## src/rtl/wb_arb_pkg.sv

```systemverilog
// -----------------------------------------------------------------------------
// wb_arb_pkg
// Shared definitions for the Wishbone RAM arbiter:
//   - arb_state_t            : arbiter FSM states (IDLE / OWNED / ABORT)
//   - DEFAULT_NMASTERS       : default number of masters sharing the RAM port
//   - DEFAULT_TIMEOUT_CYCLES : default stalled-strobe limit (timeout build only)
//   - idx_width()            : width of a master index, never below one bit
// -----------------------------------------------------------------------------
package wb_arb_pkg;

    localparam int DEFAULT_NMASTERS       = 2;
    localparam int DEFAULT_TIMEOUT_CYCLES = 256;

    typedef enum logic [1:0] {
        ST_IDLE  = 2'b00,
        ST_OWNED = 2'b01,
        ST_ABORT = 2'b10
    } arb_state_t;

    // Width needed to hold a master index 0..n-1 (at least one bit).
    function automatic int idx_width(input int n);
        if (n > 1) begin
            return $clog2(n);
        end else begin
            return 1;
        end
    endfunction

endpackage

```

## src/rtl/wb_rr_picker.sv

```systemverilog
// -----------------------------------------------------------------------------
// wb_rr_picker
// Combinational round-robin selector. Searches the request vector starting at
// last_owner_i+1 (mod NMASTERS) and returns the first requesting index.
// Ports:
//   req_i        in  NMASTERS  request vector (one bit per master)
//   last_owner_i in  LW        index of the most recent owner
//   next_owner_o out LW        selected master index (0 when nothing requests)
//   valid_o      out 1         at least one request present
// -----------------------------------------------------------------------------
module wb_rr_picker
    import wb_arb_pkg::*;
#(
    parameter int NMASTERS = DEFAULT_NMASTERS,
    parameter int LW       = idx_width(NMASTERS)
) (
    input  logic [NMASTERS-1:0] req_i,
    input  logic [LW-1:0]       last_owner_i,
    output logic [LW-1:0]       next_owner_o,
    output logic                valid_o
);

    int          cand_s;
    logic [LW-1:0] cand_idx_s;

    // Walk candidates from farthest to nearest so the nearest requester wins.
    always_comb begin
        next_owner_o = {LW{1'b0}};
        valid_o      = |req_i;
        cand_s       = 0;
        cand_idx_s   = {LW{1'b0}};
        for (int i = NMASTERS; i >= 1; i--) begin
            cand_s     = (int'(last_owner_i) + i) % NMASTERS;
            cand_idx_s = cand_s[LW-1:0];
            if (req_i[cand_idx_s]) begin
                next_owner_o = cand_idx_s;
            end else begin
                next_owner_o = next_owner_o;
            end
        end
    end

endmodule

```

## src/rtl/wb_ram_arbiter.sv

```systemverilog
// -----------------------------------------------------------------------------
// wb_ram_arbiter
// Round-robin arbiter letting NMASTERS Wishbone masters share one RAM slave.
// An owner keeps the bus for as long as its CYC stays high (burst lock); there
// is always at least one idle cycle between two owners. Slave-side signals and
// terminations are routed combinationally from/to the registered owner.
//
// Optional feature: define WB_ARB_TIMEOUT_EN to add a stalled-strobe watchdog.
// After TIMEOUT_CYCLES consecutive stalled cycles the owner gets a one-cycle
// ERR, the slave cycle is dropped and the arbiter waits in ABORT until the
// owner releases CYC.
//
// Ports:
//   p_clk, p_reset           clock, synchronous active-high reset
//   m_wb_*_I  (per master)   ADR, DAT, SEL, CYC, STB, WE from each master
//   m_wb_ACK/ERR/RTY_O       per-master terminations (owner only)
//   m_wb_DAT_O               read data broadcast to all masters
//   p_wb_*_O                 ADR, DAT, SEL, CYC, STB, WE to the RAM slave
//   p_wb_DAT/ACK/ERR/RTY_I   read data and terminations from the RAM slave
//   grant_o                  registered one-hot owner, zero when idle
// -----------------------------------------------------------------------------
module wb_ram_arbiter
    import wb_arb_pkg::*;
#(
    parameter int NMASTERS = DEFAULT_NMASTERS
`ifdef WB_ARB_TIMEOUT_EN
    ,
    parameter int TIMEOUT_CYCLES = DEFAULT_TIMEOUT_CYCLES
`endif
) (
    input  logic                     p_clk,
    input  logic                     p_reset,
    input  logic [NMASTERS-1:0][31:0] m_wb_ADR_I,
    input  logic [NMASTERS-1:0][31:0] m_wb_DAT_I,
    input  logic [NMASTERS-1:0][3:0]  m_wb_SEL_I,
    input  logic [NMASTERS-1:0]       m_wb_CYC_I,
    input  logic [NMASTERS-1:0]       m_wb_STB_I,
    input  logic [NMASTERS-1:0]       m_wb_WE_I,
    output logic [NMASTERS-1:0]       m_wb_ACK_O,
    output logic [NMASTERS-1:0]       m_wb_ERR_O,
    output logic [NMASTERS-1:0]       m_wb_RTY_O,
    output logic [31:0]               m_wb_DAT_O,
    output logic [31:0]               p_wb_ADR_O,
    output logic [31:0]               p_wb_DAT_O,
    output logic [3:0]                p_wb_SEL_O,
    output logic                      p_wb_CYC_O,
    output logic                      p_wb_STB_O,
    output logic                      p_wb_WE_O,
    input  logic [31:0]               p_wb_DAT_I,
    input  logic                      p_wb_ACK_I,
    input  logic                      p_wb_ERR_I,
    input  logic                      p_wb_RTY_I,
    output logic [NMASTERS-1:0]       grant_o
);

    localparam int LW = idx_width(NMASTERS);

    arb_state_t          state_q, state_d;
    logic [LW-1:0]       owner_q, owner_d;
    logic [LW-1:0]       last_owner_q, last_owner_d;
    logic [NMASTERS-1:0] grant_q, grant_d;

    logic [LW-1:0]       pick_idx_s;
    logic                pick_valid_s;
    logic [NMASTERS-1:0] pick_onehot_s;
    logic                owned_s;
    logic                owner_cyc_s;
    logic                owner_stb_s;
    logic                timeout_hit_s;

    wb_rr_picker #(
        .NMASTERS (NMASTERS),
        .LW       (LW)
    ) u_picker (
        .req_i        (m_wb_CYC_I),
        .last_owner_i (last_owner_q),
        .next_owner_o (pick_idx_s),
        .valid_o      (pick_valid_s)
    );

    // Decode the picked index into a one-hot grant and sample owner controls.
    always_comb begin
        pick_onehot_s             = {NMASTERS{1'b0}};
        pick_onehot_s[pick_idx_s] = 1'b1;
        owned_s                   = (state_q == ST_OWNED);
        owner_cyc_s               = m_wb_CYC_I[owner_q];
        owner_stb_s               = m_wb_STB_I[owner_q];
    end

`ifdef WB_ARB_TIMEOUT_EN
    localparam int CW = $clog2(TIMEOUT_CYCLES + 1);

    logic [CW-1:0] tmo_cnt_q, tmo_cnt_d;
    logic          stall_s;

    // A stalled cycle is an owned strobe with no termination; the hit fires on
    // the TIMEOUT_CYCLES-th consecutive one. Counter restarts after a hit.
    always_comb begin
        stall_s = owned_s & owner_stb_s & ~(p_wb_ACK_I | p_wb_ERR_I | p_wb_RTY_I);
        timeout_hit_s = stall_s && (tmo_cnt_q == CW'(TIMEOUT_CYCLES - 1));
        if (stall_s && !timeout_hit_s) begin
            tmo_cnt_d = tmo_cnt_q + {{(CW-1){1'b0}}, 1'b1};
        end else begin
            tmo_cnt_d = {CW{1'b0}};
        end
    end

    // Stalled-strobe counter register.
    always_ff @(posedge p_clk) begin
        if (p_reset) begin
            tmo_cnt_q <= {CW{1'b0}};
        end else begin
            tmo_cnt_q <= tmo_cnt_d;
        end
    end
`else
    // Without the watchdog a stalled slave simply holds the bus.
    always_comb begin
        timeout_hit_s = 1'b0;
    end
`endif

    // Slave-side mux: follow the owner while OWNED, otherwise drive zeros.
    always_comb begin
        if (owned_s) begin
            p_wb_ADR_O = m_wb_ADR_I[owner_q];
            p_wb_DAT_O = m_wb_DAT_I[owner_q];
            p_wb_SEL_O = m_wb_SEL_I[owner_q];
            p_wb_CYC_O = owner_cyc_s;
            p_wb_STB_O = owner_stb_s;
            p_wb_WE_O  = m_wb_WE_I[owner_q];
        end else begin
            p_wb_ADR_O = 32'h0000_0000;
            p_wb_DAT_O = 32'h0000_0000;
            p_wb_SEL_O = 4'h0;
            p_wb_CYC_O = 1'b0;
            p_wb_STB_O = 1'b0;
            p_wb_WE_O  = 1'b0;
        end
    end

    // Termination routing: only the owner sees slave terminations. This keys on
    // the registered state, so a termination coinciding with CYC fall still lands.
    always_comb begin
        m_wb_ACK_O = {NMASTERS{1'b0}};
        m_wb_ERR_O = {NMASTERS{1'b0}};
        m_wb_RTY_O = {NMASTERS{1'b0}};
        m_wb_DAT_O = p_wb_DAT_I;
        if (owned_s) begin
            m_wb_ACK_O[owner_q] = p_wb_ACK_I;
            m_wb_ERR_O[owner_q] = p_wb_ERR_I | timeout_hit_s;
            m_wb_RTY_O[owner_q] = p_wb_RTY_I;
        end else begin
            m_wb_ACK_O = {NMASTERS{1'b0}};
        end
    end

    // Arbiter next-state logic.
    always_comb begin
        state_d      = state_q;
        owner_d      = owner_q;
        last_owner_d = last_owner_q;
        grant_d      = grant_q;
        case (state_q)
            ST_IDLE: begin
                if (pick_valid_s) begin
                    state_d = ST_OWNED;
                    owner_d = pick_idx_s;
                    grant_d = pick_onehot_s;
                end else begin
                    state_d = ST_IDLE;
                end
            end
            ST_OWNED: begin
                if (!owner_cyc_s) begin
                    state_d      = ST_IDLE;
                    last_owner_d = owner_q;
                    grant_d      = {NMASTERS{1'b0}};
                end else if (timeout_hit_s) begin
                    state_d = ST_ABORT;
                end else begin
                    state_d = ST_OWNED;
                end
            end
            ST_ABORT: begin
                if (!owner_cyc_s) begin
                    state_d      = ST_IDLE;
                    last_owner_d = owner_q;
                    grant_d      = {NMASTERS{1'b0}};
                end else begin
                    state_d = ST_ABORT;
                end
            end
            default: begin
                state_d = ST_IDLE;
                grant_d = {NMASTERS{1'b0}};
            end
        endcase
    end

    // Arbiter state registers; reset makes master 0 the first candidate.
    always_ff @(posedge p_clk) begin
        if (p_reset) begin
            state_q      <= ST_IDLE;
            owner_q      <= {LW{1'b0}};
            last_owner_q <= LW'(NMASTERS - 1);
            grant_q      <= {NMASTERS{1'b0}};
        end else begin
            state_q      <= state_d;
            owner_q      <= owner_d;
            last_owner_q <= last_owner_d;
            grant_q      <= grant_d;
        end
    end

    assign grant_o = grant_q;

endmodule

```

## config.mk

```make
export PLATFORM = asap7
export DESIGN_NAME = wb_ram_arbiter
export DESIGN_NICKNAME = d
export VERILOG_FILES = /design/src/rtl/wb_arb_pkg.sv /design/src/rtl/wb_rr_picker.sv /design/src/rtl/wb_ram_arbiter.sv
export SDC_FILE = /design/constraint.sdc
export NUM_CORES = 1
export LEC_CHECK = 0
export ABC_CLOCK_PERIOD_IN_PS = 640
export BUFFER_PORTS_ARGS = -buffer_cell BUFx3_ASAP7_75t_R
export CAP_MARGIN = 20
export CORE_MARGIN = 1
export CORE_UTILIZATION = 35
export CORNER = TC
export CTS_CLUSTER_SIZE = 12
export DETAILED_ROUTE_END_ITERATION = 12
export HOLD_SLACK_MARGIN = 8.0
export PLACE_DENSITY_LB_ADDON = 0.25
export SETUP_SLACK_MARGIN = 50.0
export SLEW_MARGIN = 20
export SYNTH_ARGS = -nofsm -noshare
export SYNTH_HDL_FRONTEND = slang
export SYNTH_SLANG_ARGS = --single-unit
```

## constraint.sdc

```tcl
# times in ps, capacitances in fF
create_clock -name p_clk -period 640 [get_ports p_clk]
set_clock_uncertainty 15 [all_clocks]
set_input_delay 128 -clock p_clk [delete_from_list [all_inputs] [get_ports p_clk]]
set_output_delay 128 -clock p_clk [all_outputs]
set_load 1 [all_outputs]
```

## asap7_excerpts/config.mk

```make
# Some lines of asap7/config.mk
# A value set with ?= is a default, which the design's own settings replace.
export DONT_USE_CELLS          = *x1p*_ASAP7* *xp*_ASAP7*
export DONT_USE_CELLS          += SDF* ICG*
export MIN_ROUTING_LAYER       ?= M2
export MIN_CLK_ROUTING_LAYER   ?= M4
export MAX_ROUTING_LAYER       ?= M7
```

## asap7_excerpts/tech.lef

```lef
# Some lines of asap7/lef/asap7_tech_1x_201209.lef
LAYER M2
  TYPE ROUTING ;
  DIRECTION HORIZONTAL ;
  WIDTH 0.018 ;
  PITCH 0.045 0.036 ;
END M2
LAYER M3
  TYPE ROUTING ;
  DIRECTION VERTICAL ;
  PITCH 0.036 ;
  WIDTH 0.018 ;
END M3
LAYER M4
  TYPE ROUTING ;
  DIRECTION HORIZONTAL ;
  PITCH 0.048 ;
  WIDTH 0.024 ;
END M4
LAYER M5
  TYPE ROUTING ;
  DIRECTION VERTICAL ;
  PITCH 0.048 ;
  WIDTH 0.024 ;
END M5
LAYER M6
  TYPE ROUTING ;
  DIRECTION HORIZONTAL ;
  PITCH 0.064 ;
  WIDTH 0.032 ;
END M6
LAYER M7
  TYPE ROUTING ;
  DIRECTION VERTICAL ;
  PITCH 0.064 ;
  WIDTH 0.032 ;
  TYPE ROUTING ;
  DIRECTION VERTICAL ;
END M7
# Some lines of asap7/lef/asap7sc7p5t_28_R_1x_220121a.lef
SITE asap7sc7p5t
  CLASS CORE ;
  SIZE 0.054 BY 0.270 ;
END asap7sc7p5t
```

## asap7_excerpts/setRC.tcl

```tcl
# Some lines of asap7/setRC.tcl
# kohm/um and fF/um, for estimates until the routed wires are extracted.
set_layer_rc -layer M2 -resistance 4.62311E-02 -capacitance 1.84542E-01
set_layer_rc -layer M3 -resistance 3.63251E-02 -capacitance 1.53955E-01
set_layer_rc -layer M4 -resistance 2.03083E-02 -capacitance 1.89434E-01
set_layer_rc -layer M5 -resistance 1.93005E-02 -capacitance 1.71593E-01
set_layer_rc -layer M6 -resistance 1.18619E-02 -capacitance 1.76146E-01
set_layer_rc -layer M7 -resistance 1.25311E-02 -capacitance 1.47030E-01
set_wire_rc -signal -resistance 3.23151E-02 -capacitance 1.73323E-01
set_wire_rc -clock -resistance 5.13971E-02 -capacitance 1.44549E-01
```

## asap7_excerpts/cells.lib

```liberty
/* Excerpt of the cell library that the flow read, with its values unchanged. It holds, for a
   selection of cell families, the type with the most total area after synthesis of the first run.
   It also covers part of the worst setup path after synthesis of the first run. Delay tables are
   given for some arcs of that path, cut to the rows and columns near its slews and loads. Of an
   arc's conditions, only those that set its delay on the path are kept. All files have the units
   and conditions of the first. Other cells, attributes and tables are omitted. */
/* asap7/lib/NLDM/asap7sc7p5t_AO_RVT_TT_nldm_211120.lib.gz */
library (asap7sc7p5t_AO_RVT_TT_nldm_211120) {
  delay_model : table_lookup;
  capacitive_load_unit (1,ff);
  leakage_power_unit : "1pW";
  time_unit : "1ps";
  voltage_unit : "1V";
  nom_temperature : 25;
  nom_voltage : 0.7;
  operating_conditions (PVT_0P7V_25C) {
    process : 1;
    temperature : 25;
    voltage : 0.7;
  }
  lu_table_template (delay_template_7x7_x1) {
    variable_1 : input_net_transition;
    variable_2 : total_output_net_capacitance;
  }
  cell (AO21x1_ASAP7_75t_R) {
    area : 0.08748;
    leakage_power () {
      value : 121.333;
    }
    pin (Y) {
      direction : output;
      function : "(A1 * A2) + (B)";
    }
    pin (A1) {
      direction : input;
      capacitance : 0.556025;
    }
    pin (A2) {
      direction : input;
      capacitance : 0.57002;
    }
    pin (B) {
      direction : input;
      capacitance : 0.570737;
    }
  }
  cell (AOI21x1_ASAP7_75t_R) {
    area : 0.11664;
    pin (Y) {
      direction : output;
      function : "(!A1 * !B) + (!A2 * !B)";
      timing () {
        related_pin : "B";
        timing_sense : negative_unate;
        timing_type : combinational;
        when : "(A1 * !A2)";
        cell_rise (delay_template_7x7_x1) {
          index_1 ("20, 40");
          index_2 ("1.44, 2.88");
          values ( \
            "17.9231, 23.5692", \
            "23.2923, 30.0869" \
          );
        }
      }
    }
    pin (A1) {
      direction : input;
      capacitance : 1.11252;
    }
    pin (A2) {
      direction : input;
      capacitance : 0.963289;
    }
    pin (B) {
      direction : input;
      capacitance : 1.13437;
    }
  }
}
/* asap7/lib/NLDM/asap7sc7p5t_INVBUF_RVT_TT_nldm_220122.lib.gz */
library (asap7sc7p5t_INVBUF_RVT_TT_nldm_211120) {
  cell (BUFx2_ASAP7_75t_R) {
    area : 0.0729;
    leakage_power () {
      value : 136.426;
    }
    pin (Y) {
      direction : output;
      function : "A";
    }
    pin (A) {
      direction : input;
      capacitance : 0.534279;
    }
  }
}
/* asap7/lib/NLDM/asap7sc7p5t_SEQ_RVT_TT_nldm_220123.lib */
library (asap7sc7p5t_SEQ_RVT_TT_nldm_220123) {
  cell (DFFHQNx1_ASAP7_75t_R) {
    area : 0.2916;
    leakage_power () {
      value : 229.737;
    }
    pin (QN) {
      direction : output;
      function : "IQN";
    }
    pin (CLK) {
      direction : input;
      capacitance : 0.474736;
    }
    pin (D) {
      direction : input;
      capacitance : 0.558822;
    }
    ff (IQN,IQNN) {
      clocked_on : "CLK";
      next_state : "!D";
    }
  }
}
/* asap7/lib/NLDM/asap7sc7p5t_SIMPLE_RVT_TT_nldm_211120.lib.gz */
library (asap7sc7p5t_SIMPLE_RVT_TT_nldm_211120) {
  lu_table_template (delay_template_7x7_x1) {
    variable_1 : input_net_transition;
    variable_2 : total_output_net_capacitance;
  }
  cell (AND2x2_ASAP7_75t_R) {
    area : 0.08748;
    leakage_power () {
      value : 149.786;
    }
    pin (Y) {
      direction : output;
      function : "(A * B)";
      timing () {
        related_pin : "B";
        timing_sense : positive_unate;
        timing_type : combinational;
        cell_rise (delay_template_7x7_x1) {
          index_1 ("20, 40");
          index_2 ("1.44, 2.88");
          values ( \
            "24.0901, 27.6689", \
            "29.1856, 32.8519" \
          );
        }
      }
    }
    pin (A) {
      direction : input;
      capacitance : 0.483326;
    }
    pin (B) {
      direction : input;
      capacitance : 0.526322;
    }
  }
  cell (NOR2x1_ASAP7_75t_R) {
    area : 0.08748;
    pin (Y) {
      direction : output;
      function : "(!A * !B)";
      timing () {
        related_pin : "B";
        timing_sense : negative_unate;
        timing_type : combinational;
        cell_fall (delay_template_7x7_x1) {
          index_1 ("5, 10");
          index_2 ("0.72, 1.44, 2.88, 5.76");
          values ( \
            "7.43746, 9.9339, 14.7059, 24.0768", \
            "9.06089, 11.5417, 16.4448, 25.7787" \
          );
        }
      }
    }
    pin (A) {
      direction : input;
      capacitance : 1.00136;
    }
    pin (B) {
      direction : input;
      capacitance : 1.01718;
    }
  }
}
```

* Word level (Yosys, flattened, before mapping)
Cells that the tools add are included. W data, S select, Z words.
Cells by class: bitwise logic cells 4, divide/modulo/power cells 0, eq/ne operators 4, shift-type cells 0, reductions and logical operators 8, order comparisons 6, add/sub/neg operators 2, $mul 0, multiplexer cells 38
Operators by type and width (number):
- $mux W32 | 6
- $mux W1 | 19
- $mux W2 | 6
- $mux W4 | 3
- $lt A1 B2 Y1 const B | 4
- $and A2 B2 Y2 | 3
- $pmux W2 S3 | 1
- $reduce_and A2 Y1 | 3
- $ne A2 B2 Y1 const B | 2
- $pmux W2 S2 | 1
- $reduce_or A2 Y1 | 2
- $add A1 B1 Y1 const B | 2
- $demux W1 S1 | 2
- $eq A2 B1 Y1 const B | 1
- $eq A2 B2 Y1 const B | 1
- $ge A1 B1 Y1 const B | 2
- $logic_and A1 B1 Y1 | 2
- $logic_not A2 Y1 | 1
- $not A1 Y1 | 1
Word-level totals: logic and storage cells 66, memories 0, latch bits 0, register bits after elaboration 6, bits in read-only memories 0, input port bits 179, memory bits (writable) 0, output and inout port bits 111

* Longest topological paths before layout
Gate-level depths: netlist of the first run.
depth after elaboration 11, mapped depth 5, depth with buffers taken out 4

* Hierarchy
Synthesis of the first run repeated with hierarchy kept, for this count alone.
Unflattened totals: cells, all modules 314, area total of the unflattened synthesis 29.175 sq um
By module, submodules not included:
- wb_ram_arbiter | area each 28.912 sq um, sequential area each 1.750 sq um, instances 1, cells each 311
- wb_rr_picker | area each 0.262 sq um, sequential area each 0.000 sq um, instances 1, cells each 3

* Worst setup path after synthesis of the first run
Ideal clock, no wire load.
path type input port to output port, from in m_wb_CYC_I[1], to out p_wb_CYC_O, required time 497.0 ps, path buffers 0, setup slack 310.4 ps, cell stages on the path 3, arrival time 186.6 ps, path through NOR2x1 -> AOI21x1 -> AND2x2
On the way: word-level cells in the longest chain between the ends 3
Ends and longest elaborated chain:
- start, declared | RTL line wb_ram_arbiter.sv:36 | input logic [NMASTERS-1:0] m_wb_CYC_I,
- $mux W1 (implied by the code) (2 in series) | RTL line wb_ram_arbiter.sv:86 | owner_cyc_s = m_wb_CYC_I[owner_q];
- $mux W1 | RTL line wb_ram_arbiter.sv:125 | if (owned_s) begin
- end, declared | RTL line wb_ram_arbiter.sv:46 | output logic p_wb_CYC_O,
No other way between the ends. The select of a mux whose other input is x is not followed.

* Worst setup path in the final report of the first run
from reg state_q[1], to out p_wb_ADR_O[20]
On the way: word-level cells in the longest chain between the ends 2
Ends and longest elaborated chain:
- start, declared | RTL line wb_ram_arbiter.sv:58 | arb_state_t state_q, state_d;
- start signal, assigned | RTL line wb_ram_arbiter.sv:209 | state_q <= state_d;
- $eq A2 B1 Y1 | RTL line wb_ram_arbiter.sv:85 | owned_s = (state_q == ST_OWNED);
- $mux W32 | RTL line wb_ram_arbiter.sv:125
- end, declared | RTL line wb_ram_arbiter.sv:43 | output logic [31:0] p_wb_ADR_O,
No other way between the ends.

* Use of the excerpt's cells after synthesis of the first run
Cells by type:
- AND2x2 | number 132, total area 11.547 sq um
- AO21x1 | number 71, total area 6.211 sq um
- BUFx2 | number 40, total area 2.916 sq um
- DFFHQNx1 | number 6, total area 1.750 sq um
- AOI21x1 | number 3, total area 0.350 sq um
- NOR2x1 | number 2, total area 0.175 sq um
- types not in the excerpt (15) | number 52, total area 5.205 sq um
- all cells | number 306, total area 28.154 sq um

* Worst setup path after synthesis of the first run, arc by arc
Ideal clock, no wire load.
Start of the path: path type input port to output port, input arrival 128.0 ps
Arc by arc:
- NOR2x1 | pins B -> Y, transitions rise -> fall, slew at the input 0.0 ps, load capacitance 1.60 fF, cell delay 8.9 ps
- AOI21x1 | pins B -> Y, transitions fall -> rise, slew at the input 24.2 ps, load capacitance 2.59 fF, cell delay 23.8 ps
- AND2x2 | pins B -> Y, transitions rise -> rise, slew at the input 31.7 ps, load capacitance 1.00 fF, cell delay 26.0 ps
At the end point: arrival time 186.6 ps, required time 497.0 ps, setup slack 310.4 ps

==> results of run 1 <==
-- kinds of logic after synthesis --
| family | count (synthesis) | synth area share |
|---|---|---|
| flops | 6 | 0.06214 |
| simple gates | 154 | 0.5018 |
| compound gates | 81 | 0.2620 |
| buf+inv | 64 | 0.1683 |
| xor+xnor | 1 | 0.005697 |
-- power by group --
part           switching, mW  internal (mW)
Sequential          0.000576         0.0121
Combinational         0.0280         0.0583
Clock                0.00442        0.00627
-- cells in the final DEF, fill, tap and decap left out, types with 2 or more instances in the layout --
cell type  count
BUFx2          4
INVx1          7
AO32x1         3
OA21x2         2
NOR2x1         2
AND2x2       132
AO21x1        71
AND3x1         6
DFFHQNx1       5
BUFx3        228
AOI21x1        3
AND2x4        11
INVx2          2
-- area by class of cell --
type                            count  area share
Clock buffer                        4    0.006266
Inverter                            9    0.009085
Multi-Input combinational cell    236      0.4655
Sequential cell                     6     0.03791
Tap cell                           64     0.04010
Timing Repair Buffer              230      0.4411
-- cells in the mapped netlist --
cell type,n,area (um^2)
AND2x2,132,11.55
AND2x4,11,1.604
AND3x1,6,0.5249
AND4x1,1,0.1021
AO21x1,71,6.211
AO221x1,1,0.1458
AO32x1,3,0.3499
AOI21x1,3,0.3499
BUFx2,40,2.916
BUFx3,13,1.137
BUFx5,1,0.1166
BUFx6f,1,0.1458
DFFHQNx1,6,1.750
INVx1,7,0.3062
INVx2,2,0.1166
NOR2x1,2,0.1750
OA211x2,1,0.1166
OA21x2,2,0.2041
OR2x2,1,0.08748
OR3x1,1,0.08748
XOR2x2,1,0.1604
-- how the worst max path moves through the flow --
stage                                end  slack, ps
final                     p_wb_ADR_O[20]        171
after global routing      p_wb_DAT_O[26]        153
after CTS                  p_wb_ADR_O[7]        171
after detailed placement   p_wb_ADR_O[7]        211
after global placement    p_wb_DAT_O[26]        217
after floorplan               p_wb_CYC_O        310
-- routing by layer --
metal | vias to the layer above | track usage
M7 | - | 0
M6 | 0 | 0.007455
M1 | 1310 | -
M2 | 1393 | 0.1924
M4 | 162 | 0.06013
M5 | 20 | 0.08128
M3 | 294 | 0.1532
-- metrics by stage --
step           utilization  hold WS (ps)  instances  worst slack, ps
2_1_floorplan            -         50.91        306            310.4
3_3_place_gp        0.5932         49.26        543            216.5
3_5_place_dp        0.5932         49.75        543            210.5
4_1_cts             0.5970         50.07        547            170.8
5_1_grt             0.6045         54.63        549            152.9
6_report            0.6045         49.52        549            171.5
-- critical path, cell delays in order (launching register included) --
cell and delay (ps):
DFFHQNx1 64, INVx2 14, NOR2x1 95, BUFx3 65, AND2x2 28, BUFx3 17
-- state kept, by name (all words and copies together) (netlist names) --
signal        count
state_q           2
grant_o           2
owner_q           1
last_owner_q      1
==> flow_summary.yaml, run 1 <==
run_status:
  status: "complete, no violations"
placement:
  numPortBuffers: 225
  placed_area_um2: 45.66
  dp_hpwl_um: 836.9
  gp_congestion: 0.5444
setup_path:
  crit_type: "flip-flop to primary output"
  r2r_cells: 5
  cp-startpoint: "state_q[1]"
  r2r_slack_ps: 339
  regToRegStartpoint: "owner_q"
  critPathArrivalTime_ps: 326
  endpoint_kind: "primary output"
  crit_fanout: 34
  start_kind: "flip-flop"
  r2r-end: "grant_o[0]"
  cp_data_required_time_ps: 497
timing:
  rsz0062_at_grt: "false"
  worstMarginPinSlew_ps: 207.5
  slew-limit-headroom: 0.3516
  slew_viol_final: 0
  timing.final.crit_share: 0.7321
  min_period_ps: 468.5
  fmax_mhz: 2134
  tns_ps: 0
  setup_viol: 0
  finalHoldViolations: 0
cts:
  htreeDepth: 1
  postCtsSetupRepairBufs: 0
  root_buffer: "BUFx2"
  cts_tree: "done"
  numCtsBuffers: 3
  cts_sinks: 6
  cts_resized: 0
  path_clk_slew_ps: 16
  cts_hold_buffers: 0
  clock_latency_ps: 37
  clk_path_buf_depth: 2
final_layout:
  insertedDiodeCount: 0
  multi_input_area_um2: 21.67
  drive_gt1_frac: 0.7938
  nNetsFinal: 665
  syn_to_final_growth_pct: 65.30
  seqCellArea_um2: 1.764
  fin_area_um2: 46.54
  fill_cells: 469
global_route:
  grt_use_total: 0.09801
  overflow: 0
  grt_max_degree: 77
  grt_pass1_vias: 3212
  grt_pass1_wl_mm: 1.546
routing:
  wl_um: 992
  wl_per_cell_um: 1.807
  via_count: 3179
  m3_length_um: 357
  drt-m2-wl_um: 322
  firstDrtPassIters: 3
  ant_nets: 0
  drcViolationCount: 0
  viasPerCell: 5.791
  wl_m4_um: 156
  highest_layer: "M6"
  drt_iter0_drc: 87
floorplanning:
  core_um2: 76.98
  die_y_um: 10.97
  rows: 32
  initial_core_util: 0.3657
  io_pins: 290
  dieArea_um2: 120.3
  die_w_um: 10.97
worst_hold_path:
  holdCritStartpoint: "grant_o[1]"
  hold-path-cell-count: 2
  holdPathEnd: "grant_o[1]"
  min_path_type: "flip-flop to flip-flop"
synthesis:
  synth_seq_cells: 6
  synth_cells: 306
  synth_warnings: 1
  syn_area_um2: 28.15
  yosysSeqAreaShare: 0.06214
  synthesis.nets: 485
  yosysUniqueCellTypes: 21
  avgSynthCellArea_um2: 0.09201
pwr:
  p_leak_nw: 51.36
  ir_drop_mv: 0.7657
  power.density_mw_per_mm2: 2358
  power_uw: 109.8
job:
  cap_violations: 0
No activity file was read; power rests on OpenSTA's default activity.
==> inputs of run 2 (changes only) <==
--- a/config.mk
+++ b/config.mk
@@ -5,7 +5,7 @@
 export SDC_FILE = /design/constraint.sdc
 export NUM_CORES = 1
 export LEC_CHECK = 0
-export ABC_CLOCK_PERIOD_IN_PS = 640
+export ABC_CLOCK_PERIOD_IN_PS = 480
 export BUFFER_PORTS_ARGS = -buffer_cell BUFx3_ASAP7_75t_R
 export CAP_MARGIN = 20
 export CORE_MARGIN = 1
==> constraint.sdc (replaced) <==
# times in ps, capacitances in fF
create_clock -name p_clk -period 480 [get_ports p_clk]
set_clock_uncertainty 15 [all_clocks]
set_input_delay 96 -clock p_clk [delete_from_list [all_inputs] [get_ports p_clk]]
set_output_delay 96 -clock p_clk [all_outputs]
set_load 1 [all_outputs]
==> flow_summary.yaml, run 2 (same netlist as run 1, synthesis figures left out) <==
timing:
  fmax_mhz: 2422
  worstMarginPinSlew_ps: 138.4
  worst_slack_ps: 67.18
  rsz0062_at_grt: "false"
  tns_ps: 0
  min_period_ps: 412.8
  setup_viol: 0
  slew_viol_final: 0
  finalHoldViolations: 0
  slew-limit-headroom: 0.5674
  timing.final.crit_share: 0.8600
cts:
  cts_sinks: 6
  cts_hold_buffers: 0
  postCtsSetupRepairBufs: 0
  cts_resized: 0
  cts_tree: "done"
  clock_latency_ps: 37
  clk_path_buf_depth: 2
  numCtsBuffers: 3
  root_buffer: "BUFx2"
  htreeDepth: 1
  path_clk_slew_ps: 15
floorplanning:
  initial_core_util: 0.3657
  die_w_um: 10.97
  die_y_um: 10.97
  dieArea_um2: 120.3
  io_pins: 290
  rows: 32
  core_um2: 76.98
setup_path:
  crit_type: "flip-flop to primary output"
  r2r_cells: 4
  r2r-end: "grant_o[0]"
  crit_path_end: "p_wb_ADR_O[3]"
  critPathArrivalTime_ps: 302
  crit_fanout: 64
  r2r_slack_ps: 249
  start_kind: "flip-flop"
  endpoint_kind: "primary output"
  regToRegStartpoint: "owner_q"
  cp_data_required_time_ps: 369
  cp-startpoint: "owner_q"
pwr:
  power.density_mw_per_mm2: 3133
  power_uw: 145.4
  ir_drop_mv: 0.8560
  p_leak_nw: 50.93
routing:
  drt-m2-wl_um: 333
  wl_per_cell_um: 1.829
  firstDrtPassIters: 3
  wl_m4_um: 164
  m3_length_um: 361
  ant_nets: 0
  wl_mm: 1.004
  drcViolationCount: 0
  drt_iter0_drc: 122
  via_count: 3207
  viasPerCell: 5.842
final_layout:
  drive_gt1_frac: 0.7938
  mostFrequentLayoutCells: "BUFx3, AND2x2, AO21x1"
  insertedDiodeCount: 0
  layout_commonest_cell: "BUFx3"
  utilization: 0.6027
  syn_to_final_growth_pct: 64.79
  nNetsFinal: 665
placement:
  gp_congestion: 0.5626
  post-place-ws_ps: 120.1
  dp_hpwl_um: 856.6
  numPortBuffers: 225
global_route:
  overflow: 0
  grt_max_degree: 65
  grt_use_total: 0.09877
  grt_pass1_wl_mm: 1.562
  grt_pass1_vias: 3222
run_status:
  status: "complete, no violations"
worst_hold_path:
  min_path_type: "flip-flop to flip-flop"
job:
  cap_violations: 0
run 2: changes by cell type in the layout (fill, tap and decap cells not counted):
cell / previous run / this run
BUFx10: 0 / 1
BUFx12f: 1 / 0
BUFx16f: 1 / 0
BUFx3: 228 / 226
BUFx4f: 0 / 1
BUFx6f: 0 / 2
run 2: how the worst min path moves through the flow:
stage               start    endpoint  slack, ps  cells past startpoint
4_1_cts        grant_o[1]  grant_o[1]         49                      2
3_3_place_gp   grant_o[0]  grant_o[0]         49                      2
3_5_place_dp   grant_o[1]  grant_o[1]         49                      2
5_1_grt        grant_o[1]  grant_o[1]         52                      2
2_1_floorplan  grant_o[0]  grant_o[0]         51                      2
6_report       grant_o[1]  grant_o[1]         49                      2
run 2: metal layers:
metal | vias up | global-route usage | share of wire
M7 | - | 0 | 0
M6 | 0 | 0.007455 | 0.0060
M3 | 298 | 0.1588 | 0.36
M4 | 166 | 0.06508 | 0.16
M5 | 18 | 0.07167 | 0.14
M1 | 1310 | - | -
M2 | 1415 | 0.1935 | 0.33
run 2: power by group:
part	total, mW	internal, mW	switching, mW
logic	0.114	0.0769	0.0369
clock network	0.0141	0.00835	0.00577
registers	0.0174	0.0161	0.00128
total	0.145	0.101	0.0439
run 2: area by class of cell:
cell class	count	area (um^2)
fillers	493	30.59
multi-input cells	236	21.67
repair buffers	230	20.38
well taps	64	1.866
flip-flops and latches	6	1.764
inverters	9	0.4228
clock buffers	4	0.2916
run 2: worst max-delay path, stage by stage, from the launching register on:
cell	delay [ps]
DFFHQNx2	81
INVx2	32
BUFx10	39
AO21x1	43
AND2x4	19
BUFx3	18
run 2: per-stage QoR:
stage / instance area [um^2] / std cells / hold WS, ps
3_3_place_gp: 45.99 / 544 / 49.20
2_1_floorplan: 28.15 / 306 / 50.91
6_report: 46.39 / 549 / 48.71
3_5_place_dp: 45.99 / 544 / 49.06
4_1_cts: 46.28 / 548 / 49.10
5_1_grt: 46.39 / 549 / 52.49
==> inputs of run 3 (changes only) <==
==> constraint.sdc (replaced) <==
# times in ps, capacitances in fF
create_clock -name p_clk -period 480 [get_ports p_clk]
set_clock_uncertainty 15 [all_clocks]
set_input_delay 144 -clock p_clk [delete_from_list [all_inputs] [get_ports p_clk]]
set_output_delay 144 -clock p_clk [all_outputs]
set_load 1 [all_outputs]
==> flow_summary.yaml, run 3 (same netlist as run 1, synthesis figures left out) <==
final_layout:
  syn_to_final_growth_pct: 65.04
  layout.cells.non_filler: 549
  mostFrequentLayoutCells: "BUFx3, AND2x2, AO21x1"
  drive_gt1_frac: 0.7959
  layout_commonest_cell: "BUFx3"
  insertedDiodeCount: 0
  nNetsFinal: 665
cts:
  clk_path_buf_depth: 2
  path_clk_slew_ps: 15
  cts_hold_buffers: 0
  cts_sinks: 6
  postCtsSetupRepairBufs: 0
  root_buffer: "BUFx2"
  clock_latency_ps: 37
  htreeDepth: 1
  numCtsBuffers: 3
  cts_tree: "done"
placement:
  gp_congestion: 0.5449
  place_inst: 545
  numPortBuffers: 225
  post-place-ws_ps: 69.03
  dp_hpwl_um: 839
setup_path:
  cp_slowest_cell: "DFFHQNx1"
  crit_type: "flip-flop to primary output"
  start_kind: "flip-flop"
  path_cells: "INVx2, NOR2x2, BUFx6f, AND3x1, BUFx3"
  crit_fanout: 35
  cp_data_required_time_ps: 321
  endpoint_kind: "primary output"
  max_stage_delay_ps: 66
  critPathArrivalTime_ps: 258
timing:
  slew_viol_final: 0
  timing.hold.ws_ps: 49.47
  finalHoldViolations: 0
  fmax_mhz: 2399
  worst_slack_ps: 63.19
  rsz0062_at_grt: "false"
  setup_viol: 0
  timing.final.crit_share: 0.8684
  min_period_ps: 416.8
  worstMarginPinSlew_ps: 72.76
  slew-limit-headroom: 0.7726
  tns_ps: 0
routing:
  highest_layer: "M6"
  ant_nets: 0
  viasPerCell: 5.770
  drt-m2-wl_um: 313
  wl_per_cell_um: 1.785
  m3_length_um: 359
  wl_um: 980
  via_count: 3168
  drcViolationCount: 0
  drt_iter0_drc: 92
  firstDrtPassIters: 3
  wl_m4_um: 156
pwr:
  p_sw_frac: 0.3016
  combPwrFrac: 0.785
  intPower_uw: 101.5
  clkPwrFrac: 0.098
  power_uw: 145.3
  seq_power_share: 0.117
  p_sw_uw: 43.83
  power.density_mw_per_mm2: 3128
  p_leak_nw: 50.98
  ir_drop_mv: 0.8648
run_status:
  status: "complete, no violations"
job:
  cap_violations: 0
global_route:
  grt_use_total: 0.09594
  grt_pass1_wl_mm: 1.509
  grt_max_degree: 77
  overflow: 0
  grt_pass1_vias: 3093
floorplanning:
  core_um2: 76.98
  initial_core_util: 0.3657
  rows: 32
  dieArea_um2: 120.3
  die_w_um: 10.97
  die_y_um: 10.97
  io_pins: 290
worst_hold_path:
  min_path_type: "flip-flop to flip-flop"
-- run 3: cell count changes in the layout (fill, tap and decap cells not counted) --
| cell | before | now |
|---|---|---|
| BUFx10 | 1 | 0 |
| BUFx6f | 2 | 3 |
| NOR2x1 | 2 | 1 |
| INVx2 | 2 | 1 |
| NOR2x2 | 0 | 1 |
| INVx3 | 0 | 1 |
| BUFx8 | 0 | 1 |
| BUFx4f | 1 | 0 |
-- run 3: repair_timing --
action	CTS	global route
endpoints found under the hold margin	0	0
pin swaps	0	0
setup endpoints to repair	3	32
gates resized for setup	1	2
-- run 3: worst paths after layout --
check	from	to	slack (ps)	cells after the start
setup / recovery	state_q[1]	m_wb_RTY_O[1]	63	5
setup reg to reg	owner_q	grant_o[0]	221	5
hold / removal	grant_o[1]	grant_o[1]	49	2
hold reg to reg	grant_o[1]	grant_o[1]	49	2
-- run 3: critical path, delay by kind of cell (launching register included) --
family | cells | cell delay (ps)
flip-flops | 1 | 66
AND/OR/NAND/NOR | 2 | 64
buffers and inverters | 3 | 73
-- run 3: final cells by class --
class / count / area (um^2)
Clock buffer: 4 / 0.2916
Tap cell: 64 / 1.866
Fill cell: 484 / 30.52
Sequential cell: 6 / 1.764
Timing Repair Buffer: 230 / 20.38
Multi-Input combinational cell: 236 / 21.72
Inverter: 9 / 0.4374
-- run 3: metal layers --
metal | vias up | GRT usage
M7 | - | 0
M6 | 0 | 0.007455
M5 | 16 | 0.07750
M4 | 167 | 0.05946
M3 | 285 | 0.1494
M2 | 1390 | 0.1902
M1 | 1310 | -
-- run 3: power groups by stage --
| stage | combinational, mW | sequential (mW) | clock (mW) |
|---|---|---|---|
| finish | 0.114 | 0.0170 | 0.0142 |
| global route | 0.119 | 0.0171 | 0.0151 |
| CTS | 0.115 | 0.0170 | 0.0144 |
| detailed placement | 0.115 | 0.0173 | 0 |
| global placement | 0.114 | 0.0173 | 0 |
| floorplan | 0.0707 | 0.0173 | 0 |
-- run 3: per-stage QoR --
stage	instance area, um^2	utilization
floorplan	28.15	-
global placement	46.07	0.5985
detailed placement	46.07	0.5985
CTS	46.42	0.6030
global route	46.47	0.6036
finish	46.47	0.6036
